==> config.mk <==
export PLATFORM = ihp-sg13g2
export DESIGN_NAME = pattern_event_counter
export DESIGN_NICKNAME = d
export VERILOG_FILES = /design/src/rtl/pattern_event_counter.sv
export SDC_FILE = /design/constraint.sdc
export NUM_CORES = 1
export LEC_CHECK = 0
export ABC_AREA = 1
export ABC_CLOCK_PERIOD_IN_PS = 2000
export BUFFER_PORTS_ARGS = -buffer_cell sg13g2_buf_2
export CORE_MARGIN = 20
export CORE_UTILIZATION = 50
export CTS_CLUSTER_DIAMETER = 200
export DETAILED_ROUTE_END_ITERATION = 16
export PLACE_DENSITY = 0.7
export SKIP_CTS_REPAIR_TIMING = 1
export SLEW_MARGIN = 15
export SYNTH_ARGS = -nofsm -noshare
export SYNTH_HDL_FRONTEND = slang
export SYNTH_SLANG_ARGS = --single-unit
==> constraint.sdc <==
create_clock -name clock -period 2 [get_ports clock]
set_input_delay 0.3 -clock clock [delete_from_list [all_inputs] [get_ports clock]]
set_output_delay 0.3 -clock clock [all_outputs]
set_load 0.1 [all_outputs]
==> src/rtl/pattern_event_counter.sv <==
// pattern_event_counter
// Counts pattern A / pattern B pulses from the serial Mealy detector over a
// fixed window of enabled clock cycles. At each window end it publishes both
// counts as a snapshot behind a valid/ack handshake and flags overwritten,
// unacknowledged snapshots.
//
// Optional feature macro: PATTERN_COUNTER_SAT_EN
//   defined     : live counters saturate at all-ones, sticky `sat` port exists
//   not defined : live counters wrap modulo 2^WIDTH, no `sat` port
module pattern_event_counter #(
    parameter int WIDTH  = 8,
    parameter int WINDOW = 16
) (
    input  logic             clock,
    input  logic             reset,
    input  logic [1:0]       pattern,
    input  logic             enable,
    input  logic             clear,
    output logic [WIDTH-1:0] count_a,
    output logic [WIDTH-1:0] count_b,
    output logic             valid,
    input  logic             ack,
    output logic             overrun
`ifdef PATTERN_COUNTER_SAT_EN
    ,
    output logic             sat
`endif
);

    // Window position counter spans 0..WINDOW-1.
    localparam int WIN_W = (WINDOW > 1) ? $clog2(WINDOW) : 1;
    localparam logic [WIN_W-1:0] WIN_LAST = WIN_W'(WINDOW - 1);
    localparam logic [WIN_W-1:0] WIN_ONE  = WIN_W'(1);
    localparam logic [WIDTH-1:0] CNT_ONE  = WIDTH'(1);
    localparam logic [WIDTH-1:0] CNT_MAX  = '1;

    // Output handshake state: FULL means a snapshot is waiting for ack.
    typedef enum logic {
        ST_EMPTY = 1'b0,
        ST_FULL  = 1'b1
    } state_e;

    state_e           state_q, state_d;
    logic [WIN_W-1:0] win_q, win_d;
    logic [WIDTH-1:0] live_a_q, live_a_d;
    logic [WIDTH-1:0] live_b_q, live_b_d;
    logic [WIDTH-1:0] snap_a_q, snap_a_d;
    logic [WIDTH-1:0] snap_b_q, snap_b_d;
    logic             overrun_q, overrun_d;

    // Values the live counters take if the current cycle is counted.
    logic [WIDTH-1:0] live_a_inc;
    logic [WIDTH-1:0] live_b_inc;

    logic count_en;
    logic win_end;

`ifdef PATTERN_COUNTER_SAT_EN
    logic sat_q, sat_d;
    logic hit_a, hit_b;
`endif

    // clear overrides enable; a window ends on the last counted cycle.
    assign count_en = enable & ~clear;
    assign win_end  = count_en & (win_q == WIN_LAST);

    // Incremented live counts, including this cycle's pattern pulses.
    always_comb begin
        // NOTE: every signal written in a combinational block gets a default
        // first so that no path leaves it unassigned and infers a latch.
        live_a_inc = live_a_q;
        live_b_inc = live_b_q;
`ifdef PATTERN_COUNTER_SAT_EN
        hit_a = 1'b0;
        hit_b = 1'b0;
        if (pattern[1] && (live_a_q != CNT_MAX)) begin
            live_a_inc = live_a_q + CNT_ONE;
            hit_a      = (live_a_q == (CNT_MAX - CNT_ONE));
        end
        if (pattern[0] && (live_b_q != CNT_MAX)) begin
            live_b_inc = live_b_q + CNT_ONE;
            hit_b      = (live_b_q == (CNT_MAX - CNT_ONE));
        end
`else
        if (pattern[1]) begin
            live_a_inc = live_a_q + CNT_ONE;
        end
        if (pattern[0]) begin
            live_b_inc = live_b_q + CNT_ONE;
        end
`endif
    end

    // Window, live-counter, snapshot and sticky-flag next state.
    always_comb begin
        win_d     = win_q;
        live_a_d  = live_a_q;
        live_b_d  = live_b_q;
        snap_a_d  = snap_a_q;
        snap_b_d  = snap_b_q;
        overrun_d = overrun_q;

        if (clear) begin
            // Restart the window; this cycle's pattern is discarded.
            win_d    = '0;
            live_a_d = '0;
            live_b_d = '0;
        end else if (enable) begin
            if (win_end) begin
                snap_a_d = live_a_inc;
                snap_b_d = live_b_inc;
                win_d    = '0;
                live_a_d = '0;
                live_b_d = '0;
                // Overwriting a pending snapshot nobody accepted this cycle.
                if ((state_q == ST_FULL) && !ack) begin
                    overrun_d = 1'b1;
                end
            end else begin
                win_d    = win_q + WIN_ONE;
                live_a_d = live_a_inc;
                live_b_d = live_b_inc;
            end
        end
    end

`ifdef PATTERN_COUNTER_SAT_EN
    // Sticky saturation flag: set on the cycle a counted event reaches all-ones.
    always_comb begin
        sat_d = sat_q | (count_en & (hit_a | hit_b));
    end
`endif

    // Handshake FSM next state; a window end always (re)fills the snapshot.
    always_comb begin
        state_d = state_q;
        unique case (state_q)
            ST_EMPTY: begin
                if (win_end) begin
                    state_d = ST_FULL;
                end
            end
            ST_FULL: begin
                if (win_end) begin
                    state_d = ST_FULL;
                end else if (ack) begin
                    state_d = ST_EMPTY;
                end
            end
            default: state_d = ST_EMPTY;
        endcase
    end

    // State registers with synchronous active-high reset.
    always_ff @(posedge clock) begin
        // NOTE: sequential state uses non-blocking assignments so every
        // register samples the pre-edge values; the reset is synchronous, so
        // it lives inside the clocked branch rather than the sensitivity list.
        if (reset) begin
            state_q   <= ST_EMPTY;
            win_q     <= '0;
            live_a_q  <= '0;
            live_b_q  <= '0;
            snap_a_q  <= '0;
            snap_b_q  <= '0;
            overrun_q <= 1'b0;
        end else begin
            state_q   <= state_d;
            win_q     <= win_d;
            live_a_q  <= live_a_d;
            live_b_q  <= live_b_d;
            snap_a_q  <= snap_a_d;
            snap_b_q  <= snap_b_d;
            overrun_q <= overrun_d;
        end
    end

`ifdef PATTERN_COUNTER_SAT_EN
    // Sticky saturation register, cleared only by reset.
    always_ff @(posedge clock) begin
        if (reset) begin
            sat_q <= 1'b0;
        end else begin
            sat_q <= sat_d;
        end
    end

    assign sat = sat_q;
`endif

    assign count_a = snap_a_q;
    assign count_b = snap_b_q;
    assign valid   = (state_q == ST_FULL);
    assign overrun = overrun_q;

endmodule
==> flow_metrics.py <==
metrics = {
    "run_status": {
        "outcome": "completed",
    },
    "global_routing": {
        "global_route_wire_length_before_repair_mm": 8.30,
        "grt_antenna_before_repair": 0,
        "globalRoute.totalOverflow": 0,
        "grt_use_total_pct": 5.22,
        "grt_max_degree": 9,
        "grt_pass1_vias": 1516,
    },
    "final_layout": {
        "num_antenna_cells": 0,
        "finish.cell_count_without_fillers": 281,
        "layout-area-overhead-vs-synth_pct": 20.2,
        "post_route_cells_drive_above_1_share_pct": 13.5,
        "layout.nets": 288,
        "post_route_cell_area_um2": 3920,
    },
    "setup_path": {
        "timing.critical_path.required_ns": 2.09,
        "category_of_the_worst_setup_path_capture_point": "flip-flop",
        "worst-endpoint-arrival_ns": 1.37,
        "critPathMostFrequentCell": "sg13g2_buf_1",
        "worstPathMaxFanout": 8,
        "cells_along_the_critical_path": "nand2_1, nor2b_2, nand2_2, nor3_2, buf_1, buf_1, o21ai_1, a21oi_1",
        "worstReg2RegStart": "win_q[0]$_SDFFE_PP0P_",
        "worst_setup_path_start_kind": "flip-flop",
        "startpoint_to_endpoint_class_of_the_critical_path": "flip-flop to flip-flop",
        "crit_path_top_delay_cell": "sg13g2_dfrbpq_1",
        "cpPeakStageDelay_ns": 0.20,
        "worst_case_reg_to_reg_path_depth": 8,
        "timing.rr.end": "count_b[6]$_SDFFE_PP0P_",
        "r2r_slack_ns": 0.72,
    },
    "logic_synthesis": {
        "synth_simple_gate_area_share_pct": 17.3,
        "post_synthesis_cells": 203,
        "post_synth.cell_area_avg_um2": 16.1,
        "synth_comb_area_leader": "simple AND/OR/NAND/NOR gates",
        "yosys-mux-area-fraction_pct": 0,
        "yosysSeqAreaShare_pct": 57.0,
        "synth.ff_latch_count": 38,
        "synth.distinct_cells": 22,
        "post_synth_xor_area_fraction_pct": 4.45,
        "complex_gate_fraction_of_the_synthesized_area_pct": 14.8,
        "syn-cell-area_um2": 3260,
        "ys.warnings.count": 1,
    },
    "detailed_routing": {
        "metal3RoutedLength_mm": 2.30,
        "drtIter0Drc": 39,
        "vias": 1394,
        "total_length_of_routed_wires_mm": 5.07,
        "wl_metal2_mm": 2.74,
        "routed_via_density": 4.96,
        "detailedRoute.firstPassIterationCount": 4,
        "wl_metal4_um": 29,
        "routed_wire_length_per_instance_um": 18.0,
        "drtAntennaViolNets": 0,
        "number_of_remaining_drc_errors": 0,
    },
    "sta": {
        "unrepaired_setup_endpoints_after_global_routing": "false",
        "aggregate_negative_setup_slack_ns": 0,
        "worst-slew-pin-transition_ns": 0.234,
        "pins_over_their_fanout_limit": 0,
        "relSlewSlack_pct": 90.7,
        "period_share_pct": 64.1,
        "fin_crit_ns": 1.28,
        "setup_viol": 0,
        "max_freq_mhz": 780,
        "report.final.slew_viol_count": 0,
        "finClkSkew_ns": 0.00510,
        "timing_hold_violations_final": 0,
    },
    "placed_design": {
        "dpl_cell_area_um2": 3780,
        "io_buffers": 24,
        "gpl.final_weighted_congestion": 0.464,
        "numPlacedInstances": 270,
        "dp_hpwl_mm": 4.00,
    },
    "die": {
        "well_tap_count": 0,
        "floorplan.die.width_um": 121,
        "design.core.area_um2": 6060,
        "placementRows": 20,
        "design.die.area_um2": 14600,
        "io_pins": 25,
        "die_h_um": 121,
        "start_util_pct": 53.9,
    },
    "min_path": {
        "hp-class": "input pin to flip-flop",
        "whs_path_depth": 2,
        "hold_start": "reset",
        "min_delay_worst_endpoint": "valid$_SDFF_PP0_",
    },
    "clock_tree": {
        "clock_sink_count": 38,
        "cts_bufs_inserted": 9,
        "cts-root-buf": "sg13g2_buf_4",
        "tritoncts": "built",
        "clk_latency_ns": 0.22,
        "clkSlewWorstSetupHoldPaths_ns": 0.04,
        "clockBufferDepth": 2,
        "cts.htree.levels": 3,
    },
    "power": {
        "max-vdd-ir-drop_mv": 1.66,
        "design_power_total_w": 0.00141,
        "pwr_density_cell_nw_per_um2": 359,
        "leakagePower_nw": 144,
    },
    "run": {
        "max-cap-violations": 0,
    },
}
[area by class of cell]
class,count,area [µm²]
clock inverters,2,10.9
fillers,337,2140
multi-input cells,131,1190
tie cells,38,276
flip-flops and latches,38,1860
clock buffers,9,131
repair buffers,37,312
inverters,26,142
[worst max-delay path, delay by kind of cell, from the launching register on]
| family | cells | cell delay [ns] |
|---|---|---|
| AO/OA/AOI/OAI | 2 | 0.16 |
| AND/OR/NAND/NOR | 4 | 0.42 |
| flip-flops | 1 | 0.20 |
| buffers and inverters | 2 | 0.40 |
[metrics by stage]
stage / hold WS [ns] / setup WS, ns / utilization (%)
after floorplan: 0.283 / 0.868 / -
after global placement: 0.275 / 0.640 / 62.4
after detailed placement: 0.278 / 0.581 / 62.4
after CTS: 0.212 / 0.732 / 64.8
after global routing: 0.203 / 0.621 / 64.8
final: 0.220 / 0.718 / 64.8
[power breakdown]
group / switching [W] / total (W) / internal [W]
sequential: 0.00000153 / 0.00103 / 0.00103
clock: 0.000171 / 0.000339 / 0.000168
combinational: 0.0000285 / 0.0000389 / 0.0000103
total: 0.000201 / 0.00141 / 0.00121
[synthesized netlist by cell type, drive strengths merged]
library cell,count,area (µm²)
nand4,1,10.9
nand3,7,63.5
o21ai,18,163
dfrbpq,38,1860
xor2,5,72.6
nor2,18,134
tiehi,1,7.26
inv,26,142
nor3,5,52.6
a22oi,6,65.1
nand2b,2,18.1
xnor2,5,72.6
a21oi,28,254
nor2b,7,70.8
buf,7,61.7
nand2,29,214
[worst max path at each step]
stage | slack [ns] | cells after the start | startpoint | to
after floorplan | 0.87 | 7 | pattern[0] | live_b_q[6]$_SDFFE_PP0P_
after global placement | 0.64 | 9 | enable | count_b[6]$_SDFFE_PP0P_
after detailed placement | 0.58 | 9 | enable | count_b[6]$_SDFFE_PP0P_
after CTS | 0.73 | 8 | win_q[0]$_SDFFE_PP0P_ | count_b[6]$_SDFFE_PP0P_
after global routing | 0.62 | 8 | win_q[0]$_SDFFE_PP0P_ | count_b[6]$_SDFFE_PP0P_
final | 0.72 | 8 | win_q[0]$_SDFFE_PP0P_ | count_b[6]$_SDFFE_PP0P_
[metal layers]
| layer | global-route usage, % | vias to the layer above | share of wire, % |
|---|---|---|---|
| Metal4 | 0 | 0 | 0.57 |
| Metal5 | 0 | - | 0 |
| Metal1 | - | 805 | - |
| Metal3 | 8.68 | 6 | 45 |
| Metal2 | 12.7 | 583 | 54 |
[cells in the final DEF, fill, tap and decap left out, types with 2 or more instances in the layout]
cell type        count
sg13g2_nor2b_1       5
sg13g2_nor2_1       17
sg13g2_buf_1        13
sg13g2_nand2_1      28
sg13g2_buf_2        24
sg13g2_a22oi_1       6
sg13g2_inv_1        28
sg13g2_tiehi        38
sg13g2_buf_4         9
sg13g2_a21oi_1      28
sg13g2_dfrbpq_1     38
sg13g2_nor2b_2       2
sg13g2_xor2_1        5
sg13g2_nand2b_1      2
sg13g2_o21ai_1      18
sg13g2_nand3_1       7
sg13g2_nor3_1        4
sg13g2_xnor2_1       5
[cell families (layout without fill, tap and decap cells)]
kind of cell | after synthesis | after routing
and+or+nand+nor | 69 | 69
buffers and inverters | 33 | 74
AOI/OAI and AO/OA | 52 | 52
xor gates and xnor gates | 10 | 10
other | 1 | 38
DFF | 38 | 38
[flip-flops by register name, summed over array words and instances, names as in the netlist]
signal / count
count_a: 8
valid: 1
win_q: 4
live_b_q: 8
overrun: 1
count_b: 8
live_a_q: 8
Power figures use the tool's default switching activity.
